<file path="config.mk">
export PLATFORM = asap7
export DESIGN_NAME = mdu_iter
export DESIGN_NICKNAME = d
export VERILOG_FILES = /design/src/rtl/mdu_iter.sv
export SDC_FILE = /design/constraint.sdc
export NUM_CORES = 1
export LEC_CHECK = 0
export BUFFER_PORTS_ARGS = -buffer_cell BUFx4_ASAP7_75t_R
export CELL_PAD_IN_SITES_DETAIL_PLACEMENT = 1
export CELL_PAD_IN_SITES_GLOBAL_PLACEMENT = 1
export CORE_ASPECT_RATIO = 1.1
export CORE_UTILIZATION = 53
export CORNER = WC
export DETAILED_ROUTE_END_ITERATION = 7
export PLACE_DENSITY = 0.88
export SETUP_SLACK_MARGIN = 10.0
export SLEW_MARGIN = 20
export SYNTH_ARGS = -nofsm -noshare
export SYNTH_HDL_FRONTEND = slang
export SYNTH_SLANG_ARGS = --single-unit
</file>
<file path="constraint.sdc">
# times in ps, capacitances in fF
create_clock -name clk -period 2810 [get_ports clk]
set_clock_uncertainty 5 [all_clocks]
set_input_delay 562 -clock clk [delete_from_list [all_inputs] [get_ports clk]]
set_output_delay 562 -clock clk [all_outputs]
set_load 2 [all_outputs]
</file>
<file path="src/rtl/mdu_iter.sv">
// mdu_iter: iterative MULT/MULTU/DIV/DIVU unit with HI/LO registers and MTHI/MTLO writes.
// One result bit per CALC cycle; sign correction applied in a single FIX cycle.
module mdu_iter #(
    parameter int WIDTH = 32
) (
    input  logic             clk,
    input  logic             rst,
    input  logic             start,
    input  logic [2:0]       op,
    input  logic [WIDTH-1:0] A,
    input  logic [WIDTH-1:0] B,
    output logic             busy,
    output logic             done,
    output logic [WIDTH-1:0] hi,
    output logic [WIDTH-1:0] lo
);
    typedef enum logic [1:0] {IDLE, CALC, FIX} state_t;
    localparam int CW = $clog2(WIDTH + 1);

    state_t             r_state;
    logic [CW-1:0]      r_cnt;
    logic               r_div, r_sa, r_sb, r_busy, r_done;
    logic [WIDTH-1:0]   r_a, r_b, r_hi, r_lo;
    logic [2*WIDTH-1:0] r_acc;

    logic               w_signed, w_neg_a, w_neg_b;
    logic [WIDTH-1:0]   w_mag_a, w_mag_b, w_quo, w_rem;
    logic [WIDTH:0]     w_sum, w_trial;
    logic [2*WIDTH-1:0] w_mul_next, w_div_next, w_prod;

    assign w_signed = ~op[0];
    assign w_neg_a  = w_signed & A[WIDTH-1];
    assign w_neg_b  = w_signed & B[WIDTH-1];
    assign w_mag_a  = w_neg_a ? (~A + 1'b1) : A;
    assign w_mag_b  = w_neg_b ? (~B + 1'b1) : B;

    // Multiply: accumulator is {partial product, remaining multiplier bits}
    assign w_sum      = {1'b0, r_acc[2*WIDTH-1:WIDTH]} + (r_acc[0] ? {1'b0, r_a} : {(WIDTH+1){1'b0}});
    assign w_mul_next = {w_sum, r_acc[WIDTH-1:1]};

    // Divide: accumulator is {remainder, dividend bits shifting into quotient}
    assign w_trial    = r_acc[2*WIDTH-1:WIDTH-1] - {1'b0, r_b};
    assign w_div_next = w_trial[WIDTH] ? {r_acc[2*WIDTH-2:0], 1'b0}
                                       : {w_trial[WIDTH-1:0], r_acc[WIDTH-2:0], 1'b1};

    // A zero divisor leaves quotient all-ones and remainder = |A|; re-signing |A| restores A
    assign w_prod = (r_sa ^ r_sb) ? (~r_acc + 1'b1) : r_acc;
    assign w_quo  = ((r_sa ^ r_sb) && (r_b != '0)) ? (~r_acc[WIDTH-1:0] + 1'b1) : r_acc[WIDTH-1:0];
    assign w_rem  = r_sa ? (~r_acc[2*WIDTH-1:WIDTH] + 1'b1) : r_acc[2*WIDTH-1:WIDTH];

    always_ff @(posedge clk) begin
        if (rst) begin
            r_state <= IDLE;
            r_cnt   <= '0;
            r_div   <= 1'b0;
            r_sa    <= 1'b0;
            r_sb    <= 1'b0;
            r_busy  <= 1'b0;
            r_done  <= 1'b0;
            r_a     <= '0;
            r_b     <= '0;
            r_hi    <= '0;
            r_lo    <= '0;
            r_acc   <= '0;
        end else begin
            r_done <= 1'b0;
            case (r_state)
                IDLE: begin
                    if (start && !op[2]) begin
                        r_state <= CALC;
                        r_busy  <= 1'b1;
                        r_cnt   <= '0;
                        r_div   <= op[1];
                        r_sa    <= w_neg_a;
                        r_sb    <= w_neg_b;
                        r_a     <= w_mag_a;
                        r_b     <= w_mag_b;
                    end else if (start && !op[1]) begin
                        if (op[0]) r_lo <= A;
                        else       r_hi <= A;
                    end
                end
                CALC: begin
                    // count 0 seeds the accumulator, counts 1..WIDTH each retire one bit
                    r_cnt <= r_cnt + 1'b1;
                    r_acc <= (r_cnt == '0) ? (r_div ? {{WIDTH{1'b0}}, r_a} : {{WIDTH{1'b0}}, r_b})
                                           : (r_div ? w_div_next : w_mul_next);
                    if (r_cnt == CW'(WIDTH)) r_state <= FIX;
                end
                FIX: begin
                    r_state <= IDLE;
                    r_busy  <= 1'b0;
                    r_done  <= 1'b1;
                    r_hi    <= r_div ? w_rem : w_prod[2*WIDTH-1:WIDTH];
                    r_lo    <= r_div ? w_quo : w_prod[WIDTH-1:0];
                end
                default: r_state <= IDLE;
            endcase
        end
    end

    assign busy = r_busy;
    assign done = r_done;
    assign hi   = r_hi;
    assign lo   = r_lo;
endmodule

</file>
==> results.md, run 1 <==
- Status: finished clean
- Ys flop type: DFFHQNx1
- Max-slew headroom: ~25%
- Slew Viols, Final: 0
- CTS H-tree lvls: 1
- Total negative slack: 0 ps
- Vias in the first global route: around 21k
- Die ar.: around 660 sq um
- Routed WL per cell: around 3.1 um
- Syn avg cell area: about 0.12 sq um
- Final Power: between 0.2 and 0.25 mW
- DR iter-0 viols: roughly 650
- IO Port Bufs: 135
- CTS Buf Count: 15
- Vias: about 23k
- Power per standard cell area: between 600 and 700 mW/mm^2
- CTS Sinks: 205
- GRT Overall Usage: about 14%
- Number of I/O pins: 136
- Reg2Reg Depth: 11
- Critical path peak fanout: 6
- CP arrival: roughly 1300 ps
- Worst min path class: reg2reg
- Root buffer cell: BUFx8
- Area Overhead vs Synth: 0.854%
- DRC: 0
- Worst R2R Start: r_acc[53]
- Synthesized instance count: roughly 2.5k
- Routability cong.: around 0.67
- Tmin final: approximately 1200 ps
- Static Leak: about 4200 nW
- Gr ovfl total: 0
- CP Launch Point: A[1]
- Hold-fix buffers, CTS: 0
- CTS tree: done
- Sequential-to-total area share from yosys stat: 20.1%
- Dpl ws: approximately 1500 ps
- Worst vdd ir: roughly 0.35 mV
- CP Capture Type: register
- Netlist cell types: 44
- Fill cells: 3846
- Max incr delay on CP: 104 ps
- RSZ-0062 raised after global routing: false
- CP startpoint kind: primary input
- Min-Delay Path Depth: 1
- Slew @ Worst Pin: ~240 ps
- Max Freq: between 0.8 and 0.9 GHz
- # rows: 91
- Period utilization: 43.0%
- Worst path most repeated cell: OR5x1
- CP required: between 2000 and 3000 ps
- Maxcap violations: 0
- Clock latency on the worst-skew pair: between 100 and 150 ps
- Hpwl dp: 6.26 mm
- HP Start: lo[17]
- Post-synthesis cell area: 297 sq um
- Core area: roughly 550 sq um
- Nets@finish: roughly 2.4k
- Antenna diodes: 0
- Chip Height: between 20 and 30 um
- Largest net degree at the start of global routing: 67
- Post-CTS Setup Bufs: 0
- Number of synthesized register bits: approximately 210
- Commonest non-fill, non-tap cell in the layout: AO21x1
- Final hold vios: 0
- Share of layout cells above drive strength 1: between 40% and 50%
- FFs w/ async S/R, synth: 0%
- Routed Antenna Nets: 0
- Die width: 24.6 um
- Via/cell ratio: roughly 9
- Clock-pin slew of the registers on the worst-case setup and hold paths: roughly 23 ps
- Initial Utilization: between 50% and 60%
- Crit path kind: in2reg
- Most frequent cells in the layout: AO21x1 (254), OA211x2 (214), DFFHQNx1 (202)
- First-pass DRT Iterations: 5
- Net Count, Synth: roughly 2.6k
- Routed Wire Length: just under 8 mm
- Critical path's slowest cell: OR5x1
- Clock tree buffer depth: 3
- Setup ws final: around 1600 ps
- Final setup violation count: 0
- First-pass GRT wire length: 11.8 mm
- Synth warn: 1
- Resize count post-CTS: 0
- Crit-path cells: BUFx4, OR4x1, OR5x1, OR5x1, OR5x1, OR4x1, OR3x1, OR3x1, NAND2x1, XNOR2x2, OA211x2
-- logic make-up after synthesis --
| family | count (synthesis) | synth area share (%) |
|---|---|---|
| fa+ha+maj | 32 | 1.46 |
| buf+inv | 487 | 10.6 |
| compound gates | 861 | 33.0 |
| simple gates | 697 | 21.5 |
| flops | 205 | 20.1 |
| xor+xnor | 248 | 13.4 |
-- stage by stage --
step / hold slack (ps) / utilization, % / instance area [sq um] / std cells
2_1_floorplan: 77.5 / - / 297 / 2530
3_3_place_gp: 80.4 / 53.0 / 293 / 2533
3_5_place_dp: 81.0 / 53.0 / 293 / 2533
4_1_cts: 81.8 / 54.1 / 299 / 2558
5_1_grt: 84.3 / 54.1 / 300 / 2560
6_report: 80.8 / 54.1 / 300 / 2560
-- layer usage --
metal	global-route usage (%)	vias to the layer above	wire, um
M2	32.3	13000	2980
M4	2.85	101	843
M7	0.0839	-	6
M1	-	8568	-
M6	0	4	0
M3	29.2	1506	3940
M5	2.01	4	147
-- final timing paths --
kind	to	slack [ps]
worst max-delay path	r_a[30]	1603
worst min-delay path	lo[17]	81
worst max register to register	r_acc[57]	1851
worst min register to register	lo[17]	81
-- registers in the layout (all words and copies together) (netlist names) --
register and flops:
r_acc 64, hi 32, lo 32, r_a 32, r_b 32, r_cnt 6, r_state 2, busy 1
done 1, r_div 1, r_sa 1, r_sb 1
-- power by group --
group | switching [mW] | internal (mW)
Combinational | 0.0291 | 0.0346
Sequential | 0.00735 | 0.0731
Clock | 0.0270 | 0.0288
-- cell usage after synthesis, types with 2 or more instances --
master | instances | area share (%)
AND2x2 | 134 | 3.9
AND3x1 | 74 | 2.2
AND4x1 | 54 | 1.9
AND5x1 | 20 | 0.79
AO211x2 | 5 | 0.39
AO21x1 | 256 | 7.5
AO221x1 | 19 | 0.93
AO22x1 | 15 | 0.66
AO31x2 | 5 | 0.39
AO32x1 | 51 | 2.0
AOI211x1 | 53 | 3.1
AOI21x1 | 38 | 1.5
BUFx2 | 328 | 8.0
BUFx3 | 6 | 0.18
BUFx4 | 3 | 0.10
DFFHQNx1 | 205 | 20
FAx1 | 2 | 0.14
INVx1 | 146 | 2.1
INVx2 | 2 | 0.039
MAJx2 | 30 | 1.3
NAND2x1 | 148 | 4.4
NOR2x1 | 62 | 1.8
NOR3x1 | 11 | 0.59
OA211x2 | 214 | 8.4
OA21x2 | 130 | 4.5
OA222x2 | 2 | 0.12
OA22x2 | 5 | 0.25
OA31x2 | 10 | 0.74
OAI21x1 | 45 | 1.8
OAI22x1 | 8 | 0.39
OR2x2 | 66 | 1.9
OR3x1 | 96 | 2.8
OR4x1 | 23 | 0.79
OR5x1 | 8 | 0.31
XNOR2x2 | 174 | 9.4
XOR2x2 | 74 | 4.0
-- critical path, delay by kind of cell --
| kind | cells | cell delay [ps] |
|---|---|---|
| compound gates | 1 | 48 |
| simple gates | 8 | 599 |
| xor+xnor | 1 | 60 |
| buf+inv | 1 | 40 |
-- layout make-up --
type                    count  area (sq um)  area share [%]
clock buffers              19          4.80            1.60
clock inverters             6          1.11           0.370
inverters                 149          6.63            2.21
multi-input cells        1838           206            68.7
flip-flops and latches    205          59.9            20.0
well taps                 182          5.31            1.77
repair buffers            161          16.0            5.35
No activity file was read; power rests on OpenSTA's default activity.
==> run 2, diff against run 1 <==
--- a/config.mk
+++ b/config.mk
@@ -9,10 +9,10 @@
 export CELL_PAD_IN_SITES_DETAIL_PLACEMENT = 1
 export CELL_PAD_IN_SITES_GLOBAL_PLACEMENT = 1
 export CORE_ASPECT_RATIO = 1.1
-export CORE_UTILIZATION = 53
+export CORE_UTILIZATION = 44
 export CORNER = WC
 export DETAILED_ROUTE_END_ITERATION = 7
-export PLACE_DENSITY = 0.88
+export PLACE_DENSITY = 0.78
 export SETUP_SLACK_MARGIN = 10.0
 export SLEW_MARGIN = 20
 export SYNTH_ARGS = -nofsm -noshare
==> constraint.sdc (replaced) <==
# times in ps, capacitances in fF
create_clock -name clk -period 1020 [get_ports clk]
set_clock_uncertainty 5 [all_clocks]
set_input_delay 204 -clock clk [delete_from_list [all_inputs] [get_ports clk]]
set_output_delay 204 -clock clk [all_outputs]
set_load 2 [all_outputs]
==> results.md, run 2 (same netlist as run 1, synthesis figures left out) <==
- Routed Wire Length: ~8 mm
- Vias: ~23k
- Reg2Reg Depth: 11
- DP Area: slightly below 300 sq um
- Slew @ Worst Pin: roughly 240 ps
- Die ar.: 783 sq um
- Static Leak: roughly 4300 nW
- Clock latency on the worst-skew pair: 120 ps
- Antenna diodes: 0
- Slew Viols, Final: 0
- Critical path peak fanout: 33
- FF/Latch Area: between 50 and 60 sq um
- Crit path kind: reg2reg
- First-pass GRT wire length: approximately 12 mm
- HP Start: lo[6]
- Critical R2R Capture: r_acc[60]
- Maxcap violations: 0
- Max Freq: 1.18 GHz
- Worst R2R Start: r_acc[38]
- Hold-fix buffers, CTS: 0
- Commonest non-fill, non-tap cell in the layout: AO21x1
- Most frequent cells in the layout: AO21x1 (254), OA211x2 (214), DFFHQNx1 (202)
- Number of I/O pins: around 140
- Routed Antenna Nets: 0
- Post-layout util: between 40% and 50%
- CP required: approximately 1100 ps
- Nets@finish: between 2k and 2.5k
- Power per standard cell area: between 1500 and 2000 mW/mm^2
- Clock tree buffer depth: 3
- Status: finished clean
- Critical path's slowest cell: DFFHQNx1
- Period utilization: a little over four fifths
- DRC: 0
- CTS Buf Count: 15
- Routability cong.: 0.629
- Share of layout cells above drive strength 1: around 45%
- Crit-path cells: XNOR2x2, AND2x2, AO32x1, AO21x1, AO21x1, AO221x1, XNOR2x2, BUFx2, NAND2x1, OA211x2, OAI22x1
- Die width: 26.8 um
- CP Launch Point: r_acc[38]
- Vias in the first global route: approximately 21k
- Largest net degree at the start of global routing: 84
- Post-CTS Setup Bufs: 0
- Total negative slack: 0 ps
- First-pass DRT Iterations: 4
- Routed WL per cell: between 3 and 4 um
- CP arrival: a little over 900 ps
- IO Port Bufs: between 100 and 150
- Fin area: 303 sq um
- Worst vdd ir: approximately 0.85 mV
- Area Overhead vs Synth: 2.11%
- Max incr delay on CP: ~150 ps
- Via/cell ratio: 8.96
- Core area: approximately 670 sq um
- Gr ovfl total: 0
- Worst min path class: reg2reg
- Finished Layout Cells: 2612
- GRT Overall Usage: between 10% and 20%
- Resize count post-CTS: 0
- Largest reg by FF count: r_acc
- End of the worst hold path: lo[6]
- CP startpoint kind: register
- Max FFs per register: 64
- Final Power: around 0.57 mW
- Clock-pin slew of the registers on the worst-case setup and hold paths: approximately 21 ps
- CTS H-tree lvls: 1
- Min-Delay Path Depth: 1
- Tmin final: roughly 850 ps
- FF-to-FF setup slack: roughly 170 ps
- Fill cells: between 4k and 5k
- Chip Height: between 20 and 30 um
- DR iter-0 viols: between 500 and 600
- Max-slew headroom: 24.8%
- Area of the multi-input gates: 206 sq um
- Root buffer cell: BUFx8
- Dpl cells: 2586
- RSZ-0062 raised after global routing: false
- CP Capture Type: register
- Hpwl dp: roughly 6.5 mm
- CTS tree: done
- # rows: 100
- Final hold vios: 0
- Initial Utilization: 44.5%
- Final setup violation count: 0
- CTS Sinks: 205
## run 2: cell types whose count changed in the layout (fill, tap and decap cells not counted), sizes merged
cell,change
BUF,+35
INV,-1
## run 2: critical path: cells and delay by family, from the launching register on
family / cells / cell delay [ps]
flops: 1 / 152
buf+inv: 1 / 83
simple gates: 2 / 57
xor+xnor: 2 / 218
compound gates: 6 / 300
## run 2: area by class of cell
class | instances | area share (%)
Timing Repair Buffer | 196 | 6.18
Clock inverter | 5 | 0.308
Sequential cell | 205 | 19.7
Multi-Input combinational cell | 1838 | 67.9
Clock buffer | 19 | 1.79
Tap cell | 200 | 1.92
Inverter | 149 | 2.19
## run 2: through the flow
| stage | worst slack, ps | hold slack (ps) |
|---|---|---|
| global route | 136 | 85.1 |
| finish | 170 | 80.2 |
| CTS | 168 | 81.8 |
| floorplan | 79.0 | 77.5 |
| detailed placement | 74.8 | 80.4 |
| global placement | 80.4 | 80.8 |
## run 2: power breakdown
part | switching (mW) | internal, mW
Sequential | 0.0197 | 0.201
Clock | 0.0737 | 0.0910
Combinational | 0.0818 | 0.0957
Total | 0.175 | 0.388
## run 2: how the worst max path moves through the flow
stage	cells past startpoint	endpoint	slack [ps]
2_1_floorplan	18	r_acc[53]	79
3_3_place_gp	11	r_a[30]	80
3_5_place_dp	11	r_a[30]	75
4_1_cts	13	r_acc[58]	168
5_1_grt	13	r_acc[58]	136
6_report	11	r_acc[60]	170
## run 2: routing by layer
metal  GRT usage, %  wire, um
M4             1.97       753
M7                0         0
M3             25.0      3990
M5             1.36       117
M6                0         0
M2             30.0      3320
==> run 3, diff against run 2 <==
--- a/config.mk
+++ b/config.mk
@@ -5,6 +5,7 @@
 export SDC_FILE = /design/constraint.sdc
 export NUM_CORES = 1
 export LEC_CHECK = 0
+export ABC_AREA = 1
 export BUFFER_PORTS_ARGS = -buffer_cell BUFx4_ASAP7_75t_R
 export CELL_PAD_IN_SITES_DETAIL_PLACEMENT = 1
 export CELL_PAD_IN_SITES_GLOBAL_PLACEMENT = 1
@@ -12,7 +13,7 @@
 export CORE_UTILIZATION = 44
 export CORNER = WC
 export DETAILED_ROUTE_END_ITERATION = 7
-export PLACE_DENSITY = 0.78
+export PLACE_DENSITY = 0.79
 export SETUP_SLACK_MARGIN = 10.0
 export SLEW_MARGIN = 20
 export SYNTH_ARGS = -nofsm -noshare
==> constraint.sdc (replaced) <==
# times in ps, capacitances in fF
create_clock -name clk -period 693 [get_ports clk]
set_clock_uncertainty 5 [all_clocks]
set_input_delay 138.6 -clock clk [delete_from_list [all_inputs] [get_ports clk]]
set_output_delay 138.6 -clock clk [all_outputs]
set_load 2 [all_outputs]
==> results.md, run 3 <==
- Post-synthesis compound-gate area fraction: a little under two fifths
- CTS H-tree lvls: 1
- Commonest non-fill, non-tap cell in the layout: INVx1
- Synth warn: 1
- Status: finished clean
- GR Util M3: 34.2%
- M2 usage: roughly a third
- # rows: ~110
- Synthesized instance count: 3059
- Largest net degree at the start of global routing: 77
- Most frequent cells in the layout: INVx1 (406), AO21x1 (361), AOI21x1 (335)
- Max incr delay on CP: between 100 and 150 ps
- Fin area: roughly 350 sq um
- Power per standard cell area: between 2000 and 3000 mW/mm^2
- CTS Sinks: 205
- Crit-path cells: INVx1, NAND2x1, AOI21x1, AOI21x1, OAI21x1, OAI21x1, AND3x1, BUFx3, OAI21x1, AOI21x1, OAI21x1, AOI21x1
- Slew @ Worst Pin: about 260 ps
- Clock-pin slew of the registers on the worst-case setup and hold paths: ~27 ps
- Routed WL per cell: approximately 3.3 um
- Largest reg by FF count: r_acc
- Post-synth top cells: INVx1 (417), AO21x1 (362), AOI21x1 (335)
- Post-layout util: 47.9%
- Setup ws final: around 27 ps
- Synthesized-area fraction occupied by and/or/nand/nor cells: roughly a quarter
- Total negative slack: 0 ps
- Period utilization: 96.2%
- Initial Utilization: between 40 and 50%
- Chip Height: approximately 30 um
- Reg2Reg Depth: 12
- Leading area contributor after synthesis: DFFHQNx1
- RSZ-0062 raised after global routing: false
- CP bufs+invs: 2
- Worst vdd ir: between 1.5 and 2 mV
- Clock tree buffer depth: 3
- Vias: 28.3k
- Xor/xnor cell area share of the yosys netlist: under 10%
- Crit path kind: reg2reg
- Adder-cell area share of the yosys netlist: 0.164%
- Antenna diodes: 0
- Dpl ws: -4.91 ps
- Area Overhead vs Synth: 7.32%
- Root buffer cell: BUFx8
- Static Leak: a little under 5000 nW
- DP Area: about 350 sq um
- Post-synthesis cell area: 329 sq um
- Grt M4 use: under 10%
- Routed Antenna Nets: 0
- Yosys top cell area share: ~18%
- Nets@finish: 3228
- Die width: approximately 28 um
- Max-slew headroom: ~17%
- Sequential-to-total area share from yosys stat: 18.1%
- Netlist cell types: 43
- Crit path depth: 12
- DR iter-0 viols: 594
- Gr ovfl total: 0
- Ys flop type: DFFHQNx1
- Delay-heaviest family, CP: compound AO/OA/AOI/OAI gates
- Hpwl dp: 9.14 mm
- Clock latency on the worst-skew pair: between 100 and 150 ps
- First-pass DRT Iterations: 4
- Worst min path class: in2reg
- Max Freq: roughly 1.5 GHz
- Die ar.: 862 sq um
- Tmin final: between 600 and 700 ps
- CTS Buf Count: 15
- Top-count cell post-synth: INVx1
- Via/cell ratio: between 8 and 9
- Gr busiest metal: M3
- Maxcap violations: 0
- Max FFs per register: 64
- Critical path's slowest cell: DFFHQNx1
- Min-Delay Path Depth: 3
- Routed Wire Length: around 11 mm
- Area contributors post-synth: DFFHQNx1 (18%), AOI21x1 (12%), AO21x1 (9.6%)
- GRT Overall Usage: about 15%
- Syn avg cell area: 0.108 sq um
- Net Count, Synth: 3131
- DRC: 0
- Share of layout cells above drive strength 1: roughly 25%
- Final setup violation count: 0
- CP startpoint kind: register
- Final hold vios: 0
- CP arrival: 761 ps
- Core area: approximately 740 sq um
- CTS tree: done
- CP Capture Type: register
- First-pass GRT wire length: 16.2 mm
- Number of I/O pins: roughly 140
- FFs w/ async S/R, synth: 0%
- Vias in the first global route: ~26k
- Critical path peak fanout: 13
- Main combinational cell family by area after synthesis: compound AO/OA/AOI/OAI gates
- Number of synthesized register bits: approximately 210
- Slew Viols, Final: 0
- IO Port Bufs: around 140
- CP required: ~790 ps
- Routability cong.: around 0.67
[run 3: changes by cell type after synthesis, moves of 49 or more]
cell,before,now
OR3x1,96,47
AO21x1,256,362
AOI21x1,38,335
OA211x2,214,15
AO32x1,51,1
XNOR2x2,174,21
OAI21x1,45,228
OR2x2,66,14
NAND2x1,148,276
NOR2x1,62,275
INVx1,146,417
XOR2x2,74,123
BUFx2,328,144
[run 3: final timing paths]
check / slack, ps / from / end
worst max-delay path: 27 / r_acc[46] / r_acc[45]
worst min-delay path: 56 / B[29] / r_b[29]
worst max register to register: 27 / r_acc[46] / r_acc[45]
worst min register to register: 88 / hi[0] / hi[0]
[run 3: power by group]
group / internal, mW / leakage, nW / switching (mW) / total [mW]
sequential: 0.298 / 546 / 0.0227 / 0.322
combinational: 0.138 / 4180 / 0.193 / 0.336
clock: 0.120 / 120 / 0.121 / 0.241
[run 3: area by class of cell]
| class | count | area, sq um |
|---|---|---|
| clock buffer | 18 | 4.77 |
| clock inverter | 8 | 1.43 |
| fill | 5366 | 384 |
| inverter | 435 | 19.6 |
| multi-input combinational | 2223 | 234 |
| sequential | 205 | 59.9 |
| tap | 263 | 7.67 |
| timing repair buffer | 276 | 26.6 |
[run 3: per-stage QoR]
stage	power (mW)	hold WS, ps	instances
2_1_floorplan	0.590	81.1	3059
3_3_place_gp	0.654	86.3	3393
3_5_place_dp	0.658	84.4	3393
4_1_cts	0.890	52.3	3420
5_1_grt	0.916	51.0	3428
6_report	0.899	55.8	3428
[run 3: kinds of logic after synthesis]
family | count (synthesis)
buf+inv | 631
simple gates | 921
xor+xnor | 146
compound gates | 1153
flops | 205
fa+ha+maj | 3
[run 3: worst register-to-register path: stages (launching register included)]
cell and delay [ps]:
DFFHQNx1 120, INVx1 78, NAND2x1 40, AOI21x1 36, AOI21x1 47, OAI21x1 42, OAI21x1 48, AND3x1 58
BUFx3 64, OAI21x1 31, AOI21x1 24, OAI21x1 23, AOI21x1 23
[run 3: routing by layer]
layer	part of all wire, %	routed length (um)
M2	34	3800
M3	52	5870
M4	11	1220
M5	3.2	365
M6	0.0089	1
M7	0.22	25
[run 3: timing repair]
| item | CTS | global route |
|---|---|---|
| gates resized for setup | 2 | 14 |
| hold buffers | 0 | 0 |
| endpoints found under the setup margin | 3 | 15 |
| setup buffers | 1 | 4 |
| pin swaps | 1 | 4 |
